`src/rtl/dna_port_arbiter_if.sv`:
```
// Requester-side bus for the DNA port arbiter: per-requester req/ack
// handshake, cache flush, and the shared DNA result with its status flags.
interface dna_port_arbiter_if #(
    parameter int NUM_REQ = 2
);
    logic [NUM_REQ-1:0] req;
    logic [NUM_REQ-1:0] ack;
    logic               flush;
    logic               busy;
    logic               dna_valid;
    logic [63:0]        dna;

    // Requester view: drives requests and flush, observes the result.
    modport master (
        output req,
        output flush,
        input  ack,
        input  busy,
        input  dna_valid,
        input  dna
    );

    // Arbiter view: consumes requests and flush, returns the result.
    modport slave (
        input  req,
        input  flush,
        output ack,
        output busy,
        output dna_valid,
        output dna
    );
endinterface

```
`src/rtl/dna_port_arbiter.sv`:
```
// Owns the device DNA_PORT primitive. On a request with an empty cache it
// issues one READ cycle followed by DNA_BITS SHIFT cycles, assembles the
// serial stream MSB-first into a zero-extended 64-bit value and caches it.
// Requesters are served one at a time through a round-robin arbiter; a
// cached value is returned one cycle after the request is sampled.
module dna_port_arbiter #(
    parameter int DNA_BITS = 57,
    parameter int NUM_REQ  = 2
) (
    input  logic                 clk,
    input  logic                 rst_n,
    dna_port_arbiter_if.slave    bus,
    output logic                 dnap_read,
    output logic                 dnap_shift,
    output logic                 dnap_din,
    input  logic                 dnap_dout
);

    // Pointer/grant width; a single requester still needs one bit.
    localparam int PW = (NUM_REQ > 1) ? $clog2(NUM_REQ) : 1;
    // Bit counter wide enough to hold DNA_BITS-1 for up to 64 bits.
    localparam int CW = 7;

    localparam logic [1:0] ST_IDLE  = 2'd0;
    localparam logic [1:0] ST_LOAD  = 2'd1;
    localparam logic [1:0] ST_SHIFT = 2'd2;
    localparam logic [1:0] ST_DONE  = 2'd3;

    logic [1:0]         state_reg;
    logic [PW-1:0]      ptr_reg;
    logic [PW-1:0]      grant_reg;
    logic [CW-1:0]      count_reg;
    logic [63:0]        shreg_reg;
    logic [63:0]        dna_reg;
    logic               dna_valid_reg;
    logic               busy_reg;
    logic [NUM_REQ-1:0] ack_reg;
    logic               read_reg;
    logic               shift_en_reg;

    // Combinational arbitration results and ack decode.
    logic [NUM_REQ-1:0] hi_mask;
    logic [NUM_REQ-1:0] req_hi;
    logic [PW-1:0]      chain_hi  [0:NUM_REQ];
    logic [PW-1:0]      chain_all [0:NUM_REQ];
    logic [PW-1:0]      pick;
    logic               any_req;
    logic [NUM_REQ-1:0] ack_next;
    logic [63:0]        shreg_next;
    logic               last_bit;
    logic [PW-1:0]      ptr_next;

    // Round-robin search: requesters at or above the pointer take priority;
    // if none of those are requesting, the lowest requester overall wins,
    // which is the wrap-around part of the search. Each chain is a simple
    // lowest-index priority encoder built from the top down.
    assign chain_hi[NUM_REQ]  = '0;
    assign chain_all[NUM_REQ] = '0;

    genvar gi;
    generate
        for (gi = 0; gi < NUM_REQ; gi++) begin : g_arb
            assign hi_mask[gi]   = (ptr_reg <= PW'(gi));
            assign req_hi[gi]    = bus.req[gi] & hi_mask[gi];
            assign chain_hi[gi]  = req_hi[gi]  ? PW'(gi) : chain_hi[gi+1];
            assign chain_all[gi] = bus.req[gi] ? PW'(gi) : chain_all[gi+1];
            // Only the locked grant can be acknowledged, and only while its
            // requester is still asking; this also keeps ack one-hot.
            assign ack_next[gi]  = (state_reg == ST_DONE) &&
                                   (grant_reg == PW'(gi)) && bus.req[gi];
        end
    endgenerate

    assign any_req = |bus.req;
    assign pick    = (|req_hi) ? chain_hi[0] : chain_all[0];

    // Next shift-register value and end-of-read detection.
    assign shreg_next = {shreg_reg[62:0], dnap_dout};
    assign last_bit   = (count_reg == CW'(DNA_BITS - 1));

    // Pointer advances past the requester just served, wrapping at NUM_REQ.
    assign ptr_next = (grant_reg == PW'(NUM_REQ - 1)) ? '0 : grant_reg + PW'(1);

    // Main sequencer: arbitration, DNA_PORT protocol, cache and ack pulses.
    always_ff @(posedge clk or negedge rst_n) begin
        if (!rst_n) begin
            state_reg     <= ST_IDLE;
            ptr_reg       <= '0;
            grant_reg     <= '0;
            count_reg     <= '0;
            shreg_reg     <= '0;
            dna_reg       <= '0;
            dna_valid_reg <= 1'b0;
            busy_reg      <= 1'b0;
            ack_reg       <= '0;
            read_reg      <= 1'b0;
            shift_en_reg  <= 1'b0;
        end else begin
            // Ack is a single-cycle pulse, only ever raised leaving DONE.
            ack_reg <= ack_next;
            case (state_reg)
                ST_IDLE: begin
                    if (bus.flush) begin
                        dna_valid_reg <= 1'b0;
                    end
                    if (any_req) begin
                        grant_reg <= pick;
                        // A flush in the same cycle wins over a cache hit.
                        if (dna_valid_reg && !bus.flush) begin
                            state_reg <= ST_DONE;
                        end else begin
                            state_reg <= ST_LOAD;
                            read_reg  <= 1'b1;
                            busy_reg  <= 1'b1;
                        end
                    end
                end
                ST_LOAD: begin
                    // READ has been presented for one cycle; start shifting.
                    read_reg     <= 1'b0;
                    shift_en_reg <= 1'b1;
                    count_reg    <= '0;
                    shreg_reg    <= '0;
                    state_reg    <= ST_SHIFT;
                end
                ST_SHIFT: begin
                    // Flush is ignored here: the value being read is fresh.
                    shreg_reg <= shreg_next;
                    if (last_bit) begin
                        dna_reg       <= shreg_next;
                        dna_valid_reg <= 1'b1;
                        shift_en_reg  <= 1'b0;
                        busy_reg      <= 1'b0;
                        state_reg     <= ST_DONE;
                    end else begin
                        count_reg <= count_reg + CW'(1);
                    end
                end
                ST_DONE: begin
                    if (bus.flush) begin
                        dna_valid_reg <= 1'b0;
                    end
                    ptr_reg   <= ptr_next;
                    state_reg <= ST_IDLE;
                end
                default: begin
                    state_reg <= ST_IDLE;
                end
            endcase
        end
    end

    assign bus.ack       = ack_reg;
    assign bus.busy      = busy_reg;
    assign bus.dna_valid = dna_valid_reg;
    assign bus.dna       = dna_reg;
    assign dnap_read     = read_reg;
    assign dnap_shift    = shift_en_reg;
    // DNA_PORT is only ever read, so nothing is rotated in.
    assign dnap_din      = 1'b0;

endmodule
```
`src/flat_wrapper.sv`:
```
// flat-port wrapper written by rule: the top's interface ports become plain ports
module dna_port_arbiter_flat 
#(
    parameter int DNA_BITS = 57,
    parameter int NUM_REQ  = 2
)
  (clk, rst_n, dnap_read, dnap_shift, dnap_din, dnap_dout, bus_req, bus_flush, bus_ack, bus_busy, bus_dna_valid, bus_dna);
  dna_port_arbiter_if #(.NUM_REQ(NUM_REQ)) bus_i ();
  input  logic clk;
  input  logic rst_n;
  output logic dnap_read;
  output logic dnap_shift;
  output logic dnap_din;
  input  logic dnap_dout;
  input wire logic [$bits(bus_i.req)-1:0] bus_req;
  input wire logic [$bits(bus_i.flush)-1:0] bus_flush;
  output wire logic [$bits(bus_i.ack)-1:0] bus_ack;
  output wire logic [$bits(bus_i.busy)-1:0] bus_busy;
  output wire logic [$bits(bus_i.dna_valid)-1:0] bus_dna_valid;
  output wire logic [$bits(bus_i.dna)-1:0] bus_dna;
  assign bus_i.req = bus_req;
  assign bus_i.flush = bus_flush;
  assign bus_ack = bus_i.ack;
  assign bus_busy = bus_i.busy;
  assign bus_dna_valid = bus_i.dna_valid;
  assign bus_dna = bus_i.dna;
  dna_port_arbiter #(.DNA_BITS(DNA_BITS), .NUM_REQ(NUM_REQ)) u_core (.clk(clk), .rst_n(rst_n), .bus(bus_i), .dnap_read(dnap_read), .dnap_shift(dnap_shift), .dnap_din(dnap_din), .dnap_dout(dnap_dout));
endmodule
```
`config.mk`:
```
export PLATFORM = asap7
export DESIGN_NAME = dna_port_arbiter_flat
export DESIGN_NICKNAME = d
export VERILOG_FILES = /design/src/rtl/dna_port_arbiter_if.sv /design/src/rtl/dna_port_arbiter.sv /design/src/flat_wrapper.sv
export SDC_FILE = /design/constraint.sdc
export NUM_CORES = 1
export LEC_CHECK = 0
export BUFFER_PORTS_ARGS = -buffer_cell BUFx2_ASAP7_75t_R
export CAP_MARGIN = 15
export CORE_MARGIN = 1.2
export CORE_UTILIZATION = 40
export CORNER = TC
export DETAILED_ROUTE_END_ITERATION = 16
export MAX_ROUTING_LAYER = M5
export SETUP_SLACK_MARGIN = 30.0
export SLEW_MARGIN = 20
export SYNTH_ARGS = -nofsm -noshare
export SYNTH_HDL_FRONTEND = slang
export SYNTH_SLANG_ARGS = --single-unit
export TNS_END_PERCENT = 30
```
`constraint.sdc`:
```
# times in ps, capacitances in fF
create_clock -name clk -period 253 [get_ports clk]
set_clock_uncertainty 10 [all_clocks]
set_input_delay 50.6 -clock clk [delete_from_list [all_inputs] [get_ports clk]]
set_output_delay 50.6 -clock clk [all_outputs]
set_load 5 [all_outputs]
```
==> impl_metrics.ini, run 1 <==
[finish]
instances_no_fill = 1030
utilization = 0.511
largest_register_ffs = 64
drive_gt1_frac = 0.420
finalNetCount = 907
areaGrowthSynthToFinish_pct = 25.0
antenna_cells = 0
fin_area_um2 = 127
final_cell_mix = DFFASRHQNx1 (144), TIEHIx1 (144), BUFx3 (97)

[sta]
slew-limit-headroom = 0.659
period_needed_ps = 254
timing.final.crit_share = 1.00
setup-violations-final = 3
final_hold_viol_count = 0
finalMaxSlewViolations = 0
rsz0062_at_grt = true
setup_ws_ps = -0.587
setup_tns_ps = -1.37
fmax_mhz = 3940
worst_slew_pin_slew_ps = 109

[worst_setup_path]
path_class = flop to flop
cp.arrival_ps = 307
critPathLaunchType = flop
crit_fanout = 16
end_kind = flop
worstReg2RegStart = u_core.count_reg[2]$_DFFE_PN0P_
cp-startpoint = u_core.count_reg[2]$_DFFE_PN0P_
cp.required_ps = 306
worstRegToRegCells = 5

[routing]
drtPass1Iterations = 3
drt_iter0_drc = 147
routed-wl-m4_um = 106
drc_errors = 0
drt-total-wl_mm = 1.88
antenna_left = 0
wl_per_cell_um = 1.83
viasPerCell = 6.32
top_layer_used = M5
via_count = 6514
wl_m3_um = 906
wl_m2_um = 817

[hold_path]
hold_class = input pin to flop
min-delay-start = bus_req[0]
whs_path_depth = 4

[yosys]
synth-main-ff-cell = DFFASRHQNx1
synth_area_leaders = DFFASRHQNx1 (54%), OA211x2 (7.1%), OA21x2 (7.0%)
syn_avg_cell_area_um2 = 0.158
synth_area_leader_cell = DFFASRHQNx1
synth_comb_area_leader = compound AO/OA/AOI/OAI gates
synth_seq_area_share = 0.539
ys_ff_latch = 144
synth.distinct_cells = 31
synth_xor_area_frac = 0.00158
synth_area_um2 = 101
synthAdderAreaFrac = 0
synth-compound-area-share = 0.228
yosysWarnings = 1
synth_top_cell_area_share = 0.539
synthCells = 641
async_reset_ff_frac = 1.00
synth-simple-area-share = 0.143

[run]
maxCapViolations = 0

[global_routing]
grt_pass1_wl_mm = 3.09
overflow = 0
grt_start_max_net_pins = 42
grt_pass1_vias = 6030
track_usage = 0.0905

[power_and_ir_drop]
p_leak_uw = 0.107
total_power_uw = 2870
peakVddDrop_v = 0.00777
power.density_nw_per_um2 = 22700

[die]
io_pins = 77
initial_utilization = 0.409
fp-row-count = 58
dieArea_um2 = 335
die_x_um = 18.3
fp.dieH_um = 18.3
core_um2 = 248

[cts]
htreeDepth = 4
cts_root_buffer = BUFx4
cts_sinks = 144
clockBufferDepth = 2
clk_latency_ps = 84
clk_pin_slew_ps = 16
numCtsBuffers = 17
cts_tree = done

[place]
gp_congestion = 0.563
io_buffers = 75
place_area_um2 = 115
dpl.cell_count = 965
dpl.hpwl_mm = 1.22

[status]
violations = setup timing
status = finished, violations left
[stage by stage]
stage | worst slack [ps] | hold WS (ps)
2_1_floorplan | 1.38 | 19.4
3_3_place_gp | -1.81 | 57.1
3_5_place_dp | -3.12 | 57.0
4_1_cts | -0.0983 | 1.57
5_1_grt | -6.74 | 1.43
6_report | -0.587 | 3.86
[critical path, stage by stage (launching register included)]
cell	delay (ps)
DFFASRHQNx1	60
AND4x1	37
AND4x2	47
BUFx12f	27
BUFx12f	24
OA21x2	22
[cell type report]
class | instances | area [µm²]
clock buffers | 22 | 4.20
clock inverters | 10 | 0.919
fillers | 1322 | 121
well taps | 116 | 3.38
multi-input cells | 371 | 38.0
repair buffers | 142 | 15.5
flip-flops and latches | 144 | 54.6
inverters | 80 | 3.56
tie cells | 145 | 6.34
[path summary, 6_finish.rpt]
path | end | slack (ps)
worst max-delay path | u_core.bus.dna[31]$_DFFE_PN0P_ | -0.6
max in group asynchronous | u_core.state_reg[1]$_DFFE_PN0P_ | 162
min in group asynchronous | u_core.shreg_reg[34]$_DFFE_PN0P_ | 15
worst max register to register | u_core.bus.dna[31]$_DFFE_PN0P_ | -0.6
worst min-delay path | u_core.grant_reg$_DFFE_PN0P_ | 4
worst min register to register | u_core.bus.ack[0]$_DFF_PN0_ | 55
[logic make-up (layout without fill, tap and decap cells)]
group / count (synthesis) / count (layout)
flip-flops: 144 / 144
XOR/XNOR: 1 / 1
AO/OA/AOI/OAI: 207 / 207
other: 2 / 145
buffers and inverters: 125 / 254
AND/OR/NAND/NOR: 162 / 163
[power breakdown]
part	switching [µW]	internal (µW)	total, µW	leakage (µW)
registers	173	806	980	0.0231
clock network	278	359	636	0.00729
logic	614	636	1250	0.0764
total	1070	1800	2870	0.107
[timing repair]
action,CTS,global route
pin swaps,79,74
setup buffers,11,5
hold buffers,9,0
endpoints found under the setup margin,209,207
gates cloned,7,1
gates resized for setup,108,8
hold endpoints to repair,28,0
[synthesized netlist by cell type, drive strengths merged, types with 2 or more instances]
| cell type | instances |
|---|---|
| AOI21 | 58 |
| OAI22 | 3 |
| NAND2 | 72 |
| OA211 | 62 |
| OR3 | 4 |
| AND3 | 4 |
| OA21 | 69 |
| NOR2 | 4 |
| AND2 | 8 |
| OR2 | 61 |
| AO21 | 8 |
| AO32 | 3 |
| OR4 | 4 |
| AND4 | 2 |
| OAI21 | 3 |
| INV | 80 |
| DFFASRHQN | 144 |
| BUF | 45 |
[per-layer routing]
| metal | global-route usage | vias to the layer above |
|---|---|---|
| M6 | - | 0 |
| M1 | - | 2487 |
| M3 | 0.134 | 239 |
| M4 | 0.0192 | 56 |
| M2 | 0.170 | 3732 |
| M7 | - | - |
| M5 | 0.0177 | 0 |
Power figures use the tool's default switching activity.
==> run 2: changes to the inputs <==
--- a/config.mk
+++ b/config.mk
@@ -12,6 +12,7 @@
 export CORNER = TC
 export DETAILED_ROUTE_END_ITERATION = 16
 export MAX_ROUTING_LAYER = M5
+export RECOVER_POWER = 25
 export SETUP_SLACK_MARGIN = 30.0
 export SLEW_MARGIN = 20
 export SYNTH_ARGS = -nofsm -noshare
==> run 2 against run 1 <==
Effect of this change: the run still ends with setup timing unresolved; sequential share of layout area increased by 0.095 points; maximum frequency hardly changed; non-clock buffer count unchanged; global-route usage is the same.
==> impl_metrics.ini, run 2 (synthesis gave the netlist of run 1 again) <==
[status]
status = finished, violations left
violations = setup timing

[routing]
viasPerCell = 6.33
drc_errors = 0
via_count = 6518
drt_iter0_drc = 146
antenna_left = 0
drt-total-wl_mm = 1.88
drtPass1Iterations = 3
wl_per_cell_um = 1.83

[global_routing]
grt_pass1_vias = 6030
grt_start_max_net_pins = 42
grt_pass1_wl_mm = 3.09
overflow = 0
track_usage = 0.0905

[worst_setup_path]
critPathMaxStageDelay_ps = 60
crit_fanout = 16
rr_endpoint = u_core.bus.dna[31]$_DFFE_PN0P_
cp.required_ps = 306
crit_family = simple AND/OR/NAND/NOR gates
cp-startpoint = u_core.count_reg[2]$_DFFE_PN0P_
end_kind = flop
rrSetupSlack_ps = -0.6
path_class = flop to flop
crit_chain = AND4x1 -> AND4x2 -> BUFx12f -> BUFx12f -> OA21x2
critical_path.slowest_cell = DFFASRHQNx1
critPathLaunchType = flop
worst_path_most_repeated_cell = BUFx12f
worstRegToRegCells = 5
worstReg2RegStart = u_core.count_reg[2]$_DFFE_PN0P_
cp.arrival_ps = 307
crit_end = u_core.bus.dna[31]$_DFFE_PN0P_
crit_buf_inv = 2
cp.depth = 5

[finish]
drive_gt1_frac = 0.420
utilization = 0.510
finalNetCount = 907
largest_register_ffs = 64
areaGrowthSynthToFinish_pct = 24.7
final_cell_mix = DFFASRHQNx1 (144), TIEHIx1 (144), BUFx3 (97)
antenna_cells = 0

[power_and_ir_drop]
power.density_nw_per_um2 = 22700
peakVddDrop_v = 0.00777
p_leak_uw = 0.106
total_power_uw = 2870

[die]
io_pins = 77
initial_utilization = 0.409
die_x_um = 18.3
dieArea_um2 = 335
fp-row-count = 58
core_um2 = 248
fp.dieH_um = 18.3

[cts]
clk_latency_ps = 84
numCtsBuffers = 17
cts_tree = done
cts_sinks = 144
cts_root_buffer = BUFx4
clk_pin_slew_ps = 16
htreeDepth = 4
clockBufferDepth = 2

[sta]
setup-violations-final = 3
setup_tns_ps = -1.49
timing.final.crit_share = 1.00
slew-limit-headroom = 0.371
finalMaxSlewViolations = 0
rsz0062_at_grt = true
final_hold_viol_count = 0
setup_ws_ps = -0.627
timing.hold.ws_ps = 3.88
fmax_mhz = 3940
worst_slew_pin_slew_ps = 201
period_needed_ps = 254

[place]
dpl.hpwl_mm = 1.22
io_buffers = 75
dp_slack_ps = -3.12
gp_congestion = 0.563

[hold_path]
hold_class = input pin to flop

[run]
maxCapViolations = 0
==> run 2: changes by cell type in the layout (fill, tap and decap cells not counted) <==
| cell | change |
|---|---|
| BUFx2 | +3 |
| BUFx6f | -2 |
| BUFx10 | -1 |
==> run 2: area by class of cell <==
class                   count  area, µm²
repair buffers            142       15.3
clock buffers              22       4.20
fillers                  1327        122
well taps                 116       3.38
flip-flops and latches    144       54.6
multi-input cells         371       38.0
tie cells                 145       6.34
inverters                  80       3.56
clock inverters            10      0.919
==> run 2: metal layers <==
| layer | vias up | routed length, µm | track usage | share of wire |
|---|---|---|---|---|
| M1 | 2487 | - | - | - |
| M2 | 3731 | 814 | 0.170 | 0.43 |
| M3 | 244 | 908 | 0.134 | 0.48 |
| M4 | 56 | 108 | 0.0192 | 0.057 |
| M5 | 0 | 50 | 0.0177 | 0.027 |
| M6 | 0 | 0 | - | 0 |
| M7 | - | 0 | - | 0 |
==> run 2: worst min-delay path by stage <==
stage | start | to | slack, ps | cells after the start
after global routing | bus_req[0] | u_core.grant_reg$_DFFE_PN0P_ | 1 | 4
final | bus_req[0] | u_core.grant_reg$_DFFE_PN0P_ | 4 | 4
after global placement | rst_n | u_core.bus.dna[40]$_DFFE_PN0P_ | 57 | 1
after CTS | bus_req[0] | u_core.grant_reg$_DFFE_PN0P_ | 2 | 4
after detailed placement | rst_n | u_core.bus.dna[40]$_DFFE_PN0P_ | 57 | 1
after floorplan | rst_n | u_core.bus.ack[0]$_DFF_PN0_ | 19 | 0
==> run 2: what timing repair did <==
| action | CTS | global route |
|---|---|---|
| setup endpoints to repair | 209 | 207 |
| gates resized for setup | 108 | 8 |
| cloned | 7 | 1 |
| hold buffers | 9 | 0 |
| pin swaps | 79 | 74 |
| hold endpoints to repair | 28 | 0 |
| setup buffers | 11 | 5 |
==> run 2: where the power goes <==
group,internal (µW),total (µW),switching [µW]
sequential,806,980,174
combinational,635,1250,614
clock,359,636,278
total,1800,2870,1070
==> run 2: per-stage QoR <==
stage	instance area [µm²]	cells
detailed placement	115	965
global placement	115	965
global route	126	1030
finish	126	1030
CTS	126	1024
floorplan	107	784
==> run 2: worst reg2reg max path, stage by stage, from the launching register on <==
cell and delay, ps:
DFFASRHQNx1 60, AND4x1 37, AND4x2 47, BUFx12f 28
BUFx12f 28, OA21x2 24
